===== config.mk =====
export PLATFORM = asap7
export DESIGN_NAME = text_console_writer
export DESIGN_NICKNAME = d
export VERILOG_FILES = /design/src/rtl/text_console_writer.sv
export SDC_FILE = /design/constraint.sdc
export NUM_CORES = 1
export LEC_CHECK = 0
export BUFFER_PORTS_ARGS = -buffer_cell BUFx3_ASAP7_75t_R
export CORE_MARGIN = 2.5
export CORE_UTILIZATION = 49
export CORNER = TC
export CTS_CLUSTER_DIAMETER = 8
export DETAILED_ROUTE_END_ITERATION = 6
export PLACE_DENSITY = 0.77
export SYNTH_ARGS = -nofsm -noshare
export SYNTH_HDL_FRONTEND = slang
export SYNTH_SLANG_ARGS = --single-unit

===== constraint.sdc =====
# times in ps, capacitances in fF
create_clock -name px_clk -period 890 [get_ports px_clk]
set_clock_uncertainty 10 [all_clocks]
set_input_delay 89 -clock px_clk [delete_from_list [all_inputs] [get_ports px_clk]]
set_output_delay 89 -clock px_clk [all_outputs]
set_load 2 [all_outputs]

===== src/rtl/text_console_writer.sv =====
// rtl/text_console_writer.sv - character-RAM write controller for the text console
// Turns a byte stream into cursor-addressed RAM writes, with line and full-screen clearing.
module text_console_writer #(
   parameter int COLS   = 20,
   parameter int ROWS   = 15,
   parameter int ADDR_W = 9
) (
   input  logic              px_clk,
   input  logic              rst,
   input  logic [7:0]        in_data,
   input  logic              in_valid,
   output logic              in_ready,
   input  logic              clear,
   output logic              busy,
   output logic              wr_en,
   output logic [ADDR_W-1:0] wr_addr,
   output logic [7:0]        wr_data,
   output logic [4:0]        cursor_col,
   output logic [3:0]        cursor_row
);

   // One spare bit so the counter can reach ROWS*COLS even when it equals 2**ADDR_W.
   localparam int               CNT_W    = ADDR_W + 1;
   localparam logic [CNT_W-1:0] TOTAL    = CNT_W'(ROWS * COLS);
   localparam logic [CNT_W-1:0] LINE     = CNT_W'(COLS);
   localparam logic [4:0]       LAST_COL = 5'(COLS - 1);
   localparam logic [3:0]       LAST_ROW = 4'(ROWS - 1);
   localparam logic [7:0]       SPACE    = 8'h20;

   typedef enum logic [1:0] {
      ST_CLEAR,
      ST_CLRLINE,
      ST_IDLE
   } state_t;

   state_t             state, state_n;
   logic [CNT_W-1:0]   cnt, cnt_n;
   logic               wr_en_n;
   logic [ADDR_W-1:0]  wr_addr_n;
   logic [7:0]         wr_data_n;
   logic [4:0]         col_n;
   logic [3:0]         row_n;
   logic [3:0]         next_row;

   function automatic logic [ADDR_W-1:0] addr_of(input logic [3:0] row, input int col);
      return ADDR_W'(int'(row) * COLS + col);
   endfunction

   assign in_ready = (state == ST_IDLE) && !clear;
   assign busy     = (state == ST_CLEAR) || (state == ST_CLRLINE);
   // The screen wraps to the top row instead of scrolling.
   assign next_row = (cursor_row == LAST_ROW) ? 4'd0 : cursor_row + 4'd1;

   always_ff @(posedge px_clk or posedge rst) begin
      if (rst) begin
         state      <= ST_CLEAR;
         cnt        <= '0;
         wr_en      <= 1'b0;
         wr_addr    <= '0;
         wr_data    <= SPACE;
         cursor_col <= 5'd0;
         cursor_row <= 4'd0;
      end else begin
         state      <= state_n;
         cnt        <= cnt_n;
         wr_en      <= wr_en_n;
         wr_addr    <= wr_addr_n;
         wr_data    <= wr_data_n;
         cursor_col <= col_n;
         cursor_row <= row_n;
      end
   end

   always_comb begin
      state_n   = state;
      cnt_n     = cnt;
      wr_en_n   = 1'b0;
      wr_addr_n = wr_addr;
      wr_data_n = wr_data;
      col_n     = cursor_col;
      row_n     = cursor_row;

      if (clear) begin
         state_n = ST_CLEAR;
         cnt_n   = '0;
      end else begin
         case (state)
            ST_CLEAR: begin
               if (cnt == TOTAL) begin
                  state_n = ST_IDLE;
                  col_n   = 5'd0;
                  row_n   = 4'd0;
               end else begin
                  wr_en_n   = 1'b1;
                  wr_addr_n = cnt[ADDR_W-1:0];
                  wr_data_n = SPACE;
                  cnt_n     = cnt + 1'b1;
               end
            end

            ST_CLRLINE: begin
               if (cnt == LINE) begin
                  state_n = ST_IDLE;
               end else begin
                  wr_en_n   = 1'b1;
                  wr_addr_n = addr_of(cursor_row, int'(cnt));
                  wr_data_n = SPACE;
                  cnt_n     = cnt + 1'b1;
               end
            end

            default: begin
               if (in_valid) begin
                  if (in_data >= 8'h20 && in_data <= 8'h7E) begin
                     wr_en_n   = 1'b1;
                     wr_addr_n = addr_of(cursor_row, int'(cursor_col));
                     wr_data_n = in_data;
                     if (cursor_col == LAST_COL) begin
                        // Character write goes out first; the line clear follows it.
                        col_n   = 5'd0;
                        row_n   = next_row;
                        state_n = ST_CLRLINE;
                        cnt_n   = '0;
                     end else begin
                        col_n = cursor_col + 5'd1;
                     end
                  end else if (in_data == 8'h0A) begin
                     // LF issues column 0 of the new row itself, so the clear starts next cycle.
                     wr_en_n   = 1'b1;
                     wr_addr_n = addr_of(next_row, 0);
                     wr_data_n = SPACE;
                     col_n     = 5'd0;
                     row_n     = next_row;
                     state_n   = ST_CLRLINE;
                     cnt_n     = CNT_W'(1);
                  end else if (in_data == 8'h0D) begin
                     col_n = 5'd0;
                  end else if (in_data == 8'h08) begin
                     if (cursor_col != 5'd0) begin
                        wr_en_n   = 1'b1;
                        wr_addr_n = addr_of(cursor_row, int'(cursor_col) - 1);
                        wr_data_n = SPACE;
                        col_n     = cursor_col - 5'd1;
                     end
                  end else if (in_data == 8'h0C) begin
                     state_n = ST_CLEAR;
                     cnt_n   = '0;
                  end
               end
            end
         endcase
      end
   end

endmodule


* Word-level counts from Yosys, hierarchy flattened
Cells that the tools add are included.
Word-level totals: register bits 39, latch bits 0, bits in writable memories 0, bits in read-only memories 0, bits of input ports 12, output and inout port bits 29, word-level logic and storage cells 129, memories 0
Cells by class: add/sub/neg operators 8, multipliers 2, divide/modulo/power cells 0, $lt $le $gt $ge 2, equality and inequality tests 22, shift operators 0, multiplexer cells 66, bitwise logic cells 2, reduce and logical (&&, ||, !) cells 20
Operators by type and width (count):
- $mux W10 | 10
- $mux W9 | 8
- $mux W8 | 8
- $mux W5 | 8
- $eq A8 B4 Y1 const B | 4
- $reduce_bool A5 Y1 | 5
- $mux W4 | 6
- $reduce_and A7 Y1 | 3
- $mux W2 | 10
- $pmux W10 S2 | 1
- $add A9 B6 Y9 | 2
- $pmux W9 S2 | 1
- $pmux W8 S2 | 1
- $mul A4 B3 Y7 const B | 2
- $ne A6 B6 Y1 const B | 2
- $reduce_and A6 Y1 | 2
- $add A10 B1 Y10 const B | 1
- $eq A10 B5 Y1 const B | 1
- $eq A10 B9 Y1 const B | 1
- $pmux W5 S2 | 1
- $add A9 B9 Y9 | 1
- $mux W1 | 9
- $ne A3 B2 Y1 const B | 3
- $ge A8 B6 Y1 const B | 1
- 26 further kinds | 31

* Depth between registers and ports, before layout
Gate-level depths: netlist of run 1.
word-level depth 9, gate-level depth with buffers 14, gate-level depth less buffers 12

* Worst setup path before layout of run 1
No wires, ideal clock.
kind register to register, start register cursor_row[0], end register wr_addr[7], setup time 8.0 ps, arrival 462.8 ps, data required time 872.0 ps, setup slack 409.2 ps, stages on the path, launching flop included 15, buffers on the path 2, clock period less this slack 480.8 ps, cell sequence DFFASRHQNx1 -> BUFx2 -> BUFx2 -> OR2x2 -> FAx1 -> MAJx2 -> MAJx2 -> FAx1 -> INVx1 -> FAx1 -> NAND2x1 -> OA211x2 -> OR3x1 -> OR4x1 -> AND3x1
On the way: cells in the longest elaborated chain, start to end 9, elaborated cells on any way between the ends 16, those cells by class 4 x add/sub; 2 x mul; 1 x eq/ne; 9 x mux
RTL lines:
- from (decl) | line 19 | output logic [3:0] cursor_row
- from (signal assigned) | line 70 | cursor_row <= row_n;
- $mul A4 B3 Y7 | line 46 | return ADDR_W'(int'(row) * COLS + col);
- $add A9 B6 Y9 | line 46
- $mux W9 | line 139 | if (cursor_col != 5'd0) begin
- $mux W9 | line 138 | end else if (in_data == 8'h08) begin
- $mux W9 | line 136 | end else if (in_data == 8'h0D) begin
- $mux W9 | line 127 | end else if (in_data == 8'h0A) begin
- $mux W9 | line 114 | if (in_data >= 8'h20 && in_data <= 8'h7E) begin
- $mux W9 | line 113 | if (in_valid) begin
- $pmux W9 S2 (*) | line 87 | case (state)
- to (signal assigned) | line 67 | wr_addr <= wr_addr_n;
- to (decl) | line 16 | output logic [ADDR_W-1:0] wr_addr,
Every way passes the cells marked *; elsewhere a longest branch is shown, timed or not. The select of a mux whose other input is x is not followed. A chain may end at the register's enable or synchronous reset.

* Worst setup path in the final report of run 1
start register cursor_row[2], end register wr_addr[7]
The elaborated chain is that of the path after synthesis.

==> flow_metrics.tcl, run 1 <==
set metrics [dict create \
    min_period_ps 548 \
    synth-seq-cells 38 \
    dr.pass1.iters 4 \
    setup_ws_ps 342 \
    grt_use_m4 0.0131 \
    synth_compound_area_frac 0.265 \
    hold_class "primary input to flop" \
    p_clk_frac 0.174 \
    area_growth_pct 11.7 \
    drv_slew 0 \
    dp_slack_ps 352 \
    final_layout_size_suffix_gt1_frac 0.309 \
    drv_cap 0 \
    synthCells 415 \
    cts_resized 0 \
    busiest_layer "M2" \
    cts_setup_buffers 0 \
    grt_pass1_wl_um 1790 \
    swShare 0.424 \
    synth_xor_area_frac 0.0658 \
    die_x_um 15.2 \
    slew_headroom 0.333 \
    grt_pass1_vias 3523 \
    dieArea_sq_um 232 \
    critPathArrivalTime_ps 590 \
    async_flop_share 1.00 \
    status "finished clean" \
    power.leakage_nw 45.2 \
    path_buf_inv 2 \
    cts_tree "done" \
    gr-total-overflow 0 \
    setup_viol 0 \
    cts.hold.buffers_added 0 \
    vias 4013 \
    total_power_uw 190 \
    synth_ff_type "DFFASRHQNx1" \
    p_switching_uw 80.8 \
    drc_errors 0 \
    crit_required_ps 932 \
    synth.distinct_cells 41 \
    core_sq_um 101 \
    n_antenna_cell 0 \
    synth_area_per_cell_sq_um 0.123 \
    critPathMaxStageDelay_ps 139 \
    io_pins 41 \
    critical_path.max_fanout 21 \
    synthAdderAreaFrac 0.0433 \
    root_buffer "BUFx2" \
    rsz0062_at_grt "no" \
    syn-cell-area_sq_um 51.2 \
    wl_per_cell_um 2.09 \
    cts_buffers 5 \
    synth_warnings 1 \
    post-route-period-util 0.616 \
    worst_pin_slew_ps 214 \
    postRouteAntennaNets 0 \
    initial_utilization 0.505 \
    cts_buffer_depth 2 \
    port_buffers 39 \
    final_cell_mix "INVx1 (57), BUFx3 (41), DFFASRHQNx1 (38), TIEHIx1 (38), AO21x1 (35)" \
    dp_hpwl_um 883 \
    grt_usage 0.0578 \
    ir_drop_v 0.00126 \
    insertion_delay_ps 56 \
    rows 37 \
    postLayoutCoreUtil 0.563 \
    mostFrequentLayoutCell "INVx1" \
    hold_viol 0 \
    synth_comb_area_leader "compound AO/OA/AOI/OAI gates" \
    cpLargestDelayFamily "flip-flops" \
    end_kind "flop" \
    fmax_mhz 1820 \
    cts.sinks 38 \
    clkTransAtPathRegs_ps 39 \
    cts_max_level 2 \
    m3_usage 0.118 \
    crit_path_top_delay_cell "DFFASRHQNx1" \
    worst-setup-path-type "flop to flop" \
    die_h_um 15.2 \
    grt_max_degree 39 \
    viasPerCell 7.34 \
    yosysSeqAreaShare 0.281 \
    drt-total-wl_um 1140 \
    power.share.sequential 0.279 \
    start_kind "flop" \
    power.internal_uw 110 \
    powerDensity_nw_per_um2 3330 \
    path_cells "XNOR2x2, INVx1, MAJx2, MAJx2, FAx1, INVx1, FAx1, NAND2x1, OA211x2, OR3x1, OR4x1, AND3x1" \
    use_m2 0.136 \
    fin_nets 491 \
    fin_setup_tns_ps 0 \
    drt_iter0_drc 218 \
    gp_congestion 0.583 \
    power_frac_comb 0.547 \
    synth-simple-area-share 0.248 \
]
[registers in the layout, summed over array words and instances (netlist names)]
register	cells
cursor_row	4
cursor_col	5
state	2
cnt	10
wr_addr	9
wr_en	1
wr_data	7
[layer usage]
metal	routed length [um]	up-vias	part of all wire
M7	0	-	0
M6	0	0	0
M5	26	0	0.023
M4	104	27	0.091
M3	575	254	0.50
M2	434	2230	0.38
M1	-	1502	-
[synth_stat cells, types with 7 or more instances]
| cell type | number | share of area |
|---|---|---|
| NOR2x1 | 15 | 0.026 |
| OA211x2 | 16 | 0.036 |
| AOI21x1 | 9 | 0.021 |
| OR4x1 | 12 | 0.024 |
| OAI21x1 | 13 | 0.030 |
| INVx1 | 57 | 0.049 |
| NAND2x1 | 26 | 0.044 |
| BUFx2 | 26 | 0.037 |
| DFFASRHQNx1 | 38 | 0.28 |
| AO21x1 | 35 | 0.060 |
| OA21x2 | 17 | 0.034 |
| OR2x2 | 8 | 0.014 |
| OR3x1 | 20 | 0.034 |
| AND3x1 | 23 | 0.039 |
| FAx1 | 7 | 0.028 |
| AND2x2 | 16 | 0.027 |
| XNOR2x2 | 19 | 0.060 |
[path summary, 6_finish.rpt]
check,start,to,slack (ps),cells past startpoint
setup reg to reg,cursor_row[2]$_DFFE_PP0P_,wr_addr[7]$_DFFE_PP0P_,342,12
min in group asynchronous,rst,cnt[2]$_DFFE_PP0P_,56,3
hold / removal,clear,state[0]$_DFFE_PP0P_,30,2
setup / recovery,cursor_row[2]$_DFFE_PP0P_,wr_addr[7]$_DFFE_PP0P_,342,12
hold reg to reg,wr_addr[1]$_DFFE_PP0P_,wr_addr[1]$_DFFE_PP0P_,44,1
max in group asynchronous,rst,wr_data[5]$_DFFE_PP1P_,752,3
[logic make-up after synthesis]
family | count (synthesis)
AND/OR/NAND/NOR | 138
AO/OA/AOI/OAI | 117
buffers and inverters | 86
flip-flops | 38
XOR/XNOR | 21
adder cells (fa/ha/maj) | 13
other | 2
[final cells by class]
cell class	instances	area, sq um
Multi-Input combinational cell	289	31.8
Inverter	58	2.60
Clock buffer	7	0.773
Sequential cell	38	14.4
Tie cell	39	1.71
Tap cell	74	2.16
Timing Repair Buffer	41	3.59
Fill cell	543	44.3
Clock inverter	1	0.0729
[power by group through the flow]
stage / registers [mW] / clock network, mW / logic, mW
2_1_floorplan: 0.0443 / 0 / 0.100
3_3_place_gp: 0.0539 / 0 / 0.102
3_5_place_dp: 0.0542 / 0 / 0.104
4_1_cts: 0.0529 / 0.0336 / 0.104
5_1_grt: 0.0537 / 0.0347 / 0.109
6_report: 0.0531 / 0.0332 / 0.104
[metrics by stage]
| stage | instance area [sq um] | hold slack, ps | instances |
|---|---|---|---|
| after floorplan | 52.8 | 44.8 | 452 |
| after global placement | 56.3 | 46.5 | 539 |
| after detailed placement | 56.3 | 46.8 | 539 |
| after CTS | 57.1 | 30.5 | 547 |
| after global routing | 57.1 | 27.7 | 547 |
| final | 57.1 | 29.6 | 547 |
(Power assumes the default switching activity.)
==> run 2: changes to the inputs <==
==> constraint.sdc (replaced) <==
# times in ps, capacitances in fF
create_clock -name px_clk -period 520 [get_ports px_clk]
set_clock_uncertainty 10 [all_clocks]
set_input_delay 52 -clock px_clk [delete_from_list [all_inputs] [get_ports px_clk]]
set_output_delay 52 -clock px_clk [all_outputs]
set_load 2 [all_outputs]
==> flow_metrics.tcl, run 2 (synthesis gave the netlist of run 1 again) <==
set metrics [dict create \
    placed_area_sq_um 57.0 \
    area_growth_pct 13.1 \
    end_kind "flop" \
    critPathArrivalTime_ps 506 \
    slew_headroom 0.470 \
    worst-setup-path-type "flop to flop" \
    regArea_sq_um 14.4 \
    root_buffer "BUFx2" \
    power.internal_uw 189 \
    hold_viol 0 \
    n_antenna_cell 0 \
    fill_cells 545 \
    power.share.sequential 0.251 \
    crit_required_ps 548 \
    grt_usage 0.0591 \
    post-route-period-util 0.918 \
    gp_congestion 0.601 \
    ir_drop_v 0.00178 \
    port_buffers 39 \
    cts_tree "done" \
    final_cells 556 \
    worst_pin_slew_ps 170 \
    start_kind "flop" \
    drt-total-wl_um 1160 \
    viasPerCell 7.32 \
    swShare 0.425 \
    io_pins 41 \
    rsz0062_at_grt "no" \
    clkTransAtPathRegs_ps 39 \
    cts.hold.buffers_added 1 \
    largest_reg_flops 10 \
    total_power_uw 328 \
    whs_ps 11.4 \
    insertion_delay_ps 55 \
    status "finished clean" \
    drc_errors 0 \
    reg_top3 "cnt (10), wr_addr (9), wr_data (7)" \
    min_period_ps 478 \
    drv_cap 0 \
    multi_input_area_sq_um 31.8 \
    power.leakage_nw 46.2 \
    cts_resized 0 \
    power_frac_comb 0.578 \
    rows 37 \
    critical_path.max_fanout 13 \
    p_switching_uw 139 \
    hold_class "primary input to flop" \
    die_x_um 15.2 \
    drv_slew 0 \
    cts.sinks 38 \
    grt_pass1_wl_um 1840 \
    postRouteAntennaNets 0 \
    cts_setup_buffers 0 \
    dr.pass1.iters 4 \
    final_cell_mix "INVx1 (57), BUFx3 (49), DFFASRHQNx1 (38), TIEHIx1 (38), AO21x1 (35)" \
    dp_hpwl_um 919 \
    gr-total-overflow 0 \
    grt_max_degree 21 \
    cts_max_level 2 \
    drt_iter0_drc 198 \
    place_inst 547 \
    die_h_um 15.2 \
    fmax_mhz 2090 \
    p_clk_frac 0.171 \
    cts_buffer_depth 2 \
    setup_viol 0 \
    dieArea_sq_um 232 \
    powerDensity_nw_per_um2 5660 \
    cts_buffers 5 \
    vias 4071 \
    mostFrequentLayoutCell "INVx1" \
    initial_utilization 0.505 \
    grt_pass1_vias 3651 \
    core_sq_um 101 \
    stdcell_area_sq_um 57.9 \
    largest-register "cnt" \
    final_layout_size_suffix_gt1_frac 0.322 \
    fin_setup_tns_ps 0 \
    wl_per_cell_um 2.08 \
    fin_nets 500 \
]
==> run 2: changes by cell type in the layout (fill, tap and decap cells not counted), sizes merged <==
cell  delta
BUF      +9
==> run 2: stage by stage <==
| step | util | setup WS, ps |
|---|---|---|
| final | 0.571 | 42.4 |
| after global routing | 0.571 | 27.1 |
| after CTS | 0.571 | 42.9 |
| after detailed placement | 0.562 | 50.8 |
| after global placement | 0.562 | 59.9 |
| after floorplan | - | 39.2 |
==> run 2: critical path, cell delays in order (launching register included) <==
cell,delay (ps)
DFFASRHQNx1,89
BUFx3,43
NOR2x1,16
XNOR2x2,51
MAJx2,38
FAx1,21
INVx1,19
FAx1,57
NAND2x1,15
OA211x2,29
OR3x1,23
OA22x2,24
AND3x1,24
==> run 2: path summary, 6_finish.rpt <==
path / startpoint / slack (ps) / cells after the start / end
setup / recovery: cursor_row[0]$_DFFE_PP0P_ / 42 / 12 / wr_addr[7]$_DFFE_PP0P_
hold / removal: clear / 11 / 3 / state[0]$_DFFE_PP0P_
setup reg to reg: cursor_row[0]$_DFFE_PP0P_ / 42 / 12 / wr_addr[7]$_DFFE_PP0P_
hold reg to reg: wr_addr[1]$_DFFE_PP0P_ / 44 / 1 / wr_addr[1]$_DFFE_PP0P_
max in group asynchronous: rst / 376 / 3 / state[0]$_DFFE_PP0P_
min in group asynchronous: rst / 19 / 2 / wr_addr[2]$_DFFE_PP0P_
==> run 2: layout make-up <==
class                      instances  area share
inverter                          58      0.0448
multi-input combinational        289       0.550
clock inverter                     1     0.00151
tie                               39      0.0295
timing repair buffer              50      0.0753
sequential                        38       0.249
clock buffer                       7      0.0128
tap                               74      0.0373
==> run 2: power groups by stage <==
stage	combinational (mW)	sequential (mW)	clock (mW)
2_1_floorplan	0.171	0.0759	0
4_1_cts	0.189	0.0822	0.0566
5_1_grt	0.198	0.0831	0.0582
3_3_place_gp	0.187	0.0842	0
3_5_place_dp	0.189	0.0845	0
6_report	0.190	0.0823	0.0560
==> run 2: metal layers <==
metal  wire length, um  GRT usage
M7                   0          0
M5                  28     0.0122
M2                 432      0.137
M6                   0          0
M4                 119     0.0150
M3                 576      0.121
==> run 3: changes to the inputs <==
--- a/config.mk
+++ b/config.mk
@@ -9,6 +9,7 @@
 export CORE_MARGIN = 2.5
 export CORE_UTILIZATION = 49
 export CORNER = TC
+export CTS_BUF_LIST = BUFx4_ASAP7_75t_R BUFx8_ASAP7_75t_R
 export CTS_CLUSTER_DIAMETER = 8
 export DETAILED_ROUTE_END_ITERATION = 6
 export PLACE_DENSITY = 0.77
==> constraint.sdc (replaced) <==
# times in ps, capacitances in fF
create_clock -name px_clk -period 440 [get_ports px_clk]
set_clock_uncertainty 10 [all_clocks]
set_input_delay 44 -clock px_clk [delete_from_list [all_inputs] [get_ports px_clk]]
set_output_delay 44 -clock px_clk [all_outputs]
set_load 2 [all_outputs]
==> flow_metrics.tcl, run 3 (synthesis gave the netlist of run 1 again) <==
set metrics [dict create \
    path_cells "OR2x2, FAx1, MAJx2, MAJx2, FAx1, INVx1, FAx1, NAND2x1, OA211x2, OR3x1, OR4x1, AND3x1" \
    hold_viol 0 \
    wl_m4_um 130 \
    n_antenna_cell 0 \
    port_buffers 39 \
    grt_usage 0.0610 \
    critPathLaunch "cursor_row[0]$_DFFE_PP0P_" \
    clkTransAtPathRegs_ps 23 \
    mostFrequentLayoutCell "BUFx3" \
    drv_cap 0 \
    area_growth_pct 17.7 \
    crit_top_cell "FAx1" \
    dp_hpwl_um 951 \
    cpLargestDelayFamily "adder cells" \
    root_buffer "BUFx4" \
    dr.pass1.iters 4 \
    gp_congestion 0.608 \
    worst_pin_slew_ps 162 \
    critPathMaxStageDelay_ps 76 \
    fill_cells 525 \
    vias 4196 \
    power.internal_uw 242 \
    cts_tree "done" \
    final_layout_size_suffix_gt1_frac 0.357 \
    swShare 0.408 \
    status "finished clean" \
    power_frac_comb 0.618 \
    drt-total-wl_um 1190 \
    critPathArrivalTime_ps 473 \
    dieArea_sq_um 232 \
    grt_pass1_wl_um 1880 \
    cts_buffer_depth 2 \
    fmax_mhz 2320 \
    crit_required_ps 483 \
    drc_errors 0 \
    drt_iter0_drc 153 \
    final_cell_mix "BUFx3 (72), INVx1 (56), DFFASRHQNx1 (38), TIEHIx1 (38), AO21x1 (35)" \
    fin_nets 525 \
    worst-setup-path-type "flop to flop" \
    crit_path_top_delay_cell "DFFASRHQNx1" \
    postLayoutCoreUtil 0.594 \
    multi_input_area_sq_um 31.8 \
    insertion_delay_ps 56 \
    hold_class "primary input to flop" \
    wl_m3_um 605 \
    cts_buffers 5 \
    regArea_sq_um 14.4 \
    critical_path.max_fanout 4 \
    final_cells 581 \
    viasPerCell 7.22 \
    end_kind "flop" \
    initial_utilization 0.505 \
    min_from "clear" \
    p_clk_frac 0.163 \
    powerDensity_nw_per_um2 6780 \
    wl_per_cell_um 2.05 \
    cts.sinks 38 \
    largest-register "cnt" \
    die_h_um 15.2 \
    largest_reg_flops 10 \
    slew_headroom 0.493 \
    die_x_um 15.2 \
    core_sq_um 101 \
    io_pins 41 \
    rsz0062_at_grt "yes" \
    power.share.sequential 0.219 \
    postRouteAntennaNets 0 \
    wl_m2_um 435 \
    rows 37 \
    grt_max_degree 23 \
    min_period_ps 430 \
    setup_viol 0 \
    reg2reg_from "cursor_row[0]$_DFFE_PP0P_" \
    p_switching_uw 167 \
    gr-total-overflow 0 \
    path_buf_inv 1 \
    ir_drop_v 0.00253 \
    drv_slew 0 \
    grt_pass1_vias 3770 \
    start_kind "flop" \
    power.leakage_nw 50.5 \
    place_inst 567 \
    cts_max_level 2 \
    reg_top3 "cnt (10), wr_addr (9), wr_data (7)" \
    post-route-period-util 0.978 \
]
## run 3: cell types whose count changed in the layout (fill, tap and decap cells not counted)
cell,delta
BUFx4,+6
BUFx3,+23
BUFx2,-5
BUFx6f,+2
INVx3,+1
INVx2,+1
BUFx10,-1
INVx4,-1
INVx1,-1
## run 3: power by group through the flow
| stage | combinational (mW) | clock (mW) | sequential [mW] |
|---|---|---|---|
| 2_1_floorplan | 0.207 | 0 | 0.0899 |
| 3_3_place_gp | 0.244 | 0 | 0.0913 |
| 3_5_place_dp | 0.246 | 0 | 0.0916 |
| 4_1_cts | 0.247 | 0.0680 | 0.0895 |
| 5_1_grt | 0.262 | 0.0713 | 0.0899 |
| 6_report | 0.252 | 0.0666 | 0.0892 |
## run 3: path summary, 6_finish.rpt
check	depth (start not counted)	end	slack, ps
max	12	wr_addr[7]$_DFFE_PP0P_	10
min	3	state[0]$_DFFE_PP0P_	7
max reg2reg	12	wr_addr[7]$_DFFE_PP0P_	10
min reg2reg	1	wr_addr[1]$_DFFE_PP0P_	46
max in group asynchronous	3	cursor_col[0]$_DFFE_PP0P_	305
min in group asynchronous	2	cnt[1]$_DFFE_PP0P_	11
## run 3: area by class of cell
| class | count | share of cell area |
|---|---|---|
| well taps | 74 | 0.0358 |
| clock inverters | 1 | 0.000968 |
| flip-flops and latches | 38 | 0.239 |
| inverters | 58 | 0.0436 |
| clock buffers | 7 | 0.0131 |
| repair buffers | 75 | 0.111 |
| tie cells | 39 | 0.0283 |
| multi-input cells | 289 | 0.529 |
## run 3: layer usage
| metal | track usage | vias to the layer above | share of wire |
|---|---|---|---|
| M4 | 0.0147 | 22 | 0.11 |
| M2 | 0.142 | 2317 | 0.37 |
| M7 | 0 | - | 0 |
| M3 | 0.127 | 287 | 0.51 |
| M5 | 0.00989 | 0 | 0.015 |
| M1 | - | 1570 | - |
| M6 | 0 | 0 | 0 |
## run 3: timing repair
item	4_1_cts	5_1_grt
gates resized for setup	0	1
endpoints found under the setup margin	1	2
endpoints found under the hold margin	1	0
hold buffers	1	0
pin swaps	1	3
setup buffers	0	5
## run 3: stage by stage
| stage | setup TNS [ps] | cell area, sq um | hold slack, ps | power [mW] | setup WS, ps |
|---|---|---|---|---|---|
| floorplan | -12.3 | 53.1 | 44.8 | 0.297 | -11.4 |
| global placement | 0 | 58.9 | 46.6 | 0.335 | 14.0 |
| detailed placement | 0 | 58.9 | 47.5 | 0.338 | 3.06 |
| CTS | 0 | 59.8 | 6.50 | 0.404 | 2.43 |
| global route | -3.26 | 60.2 | 6.01 | 0.424 | -3.26 |
| finish | 0 | 60.2 | 7.47 | 0.408 | 9.78 |
## run 3: worst register-to-register path: stages, from the launching register on
cell,delay (ps)
DFFASRHQNx1,76
OR2x2,35
FAx1,27
MAJx2,33
MAJx2,26
FAx1,17
INVx1,20
FAx1,47
NAND2x1,12
OA211x2,36
OR3x1,36
OR4x1,35
AND3x1,17
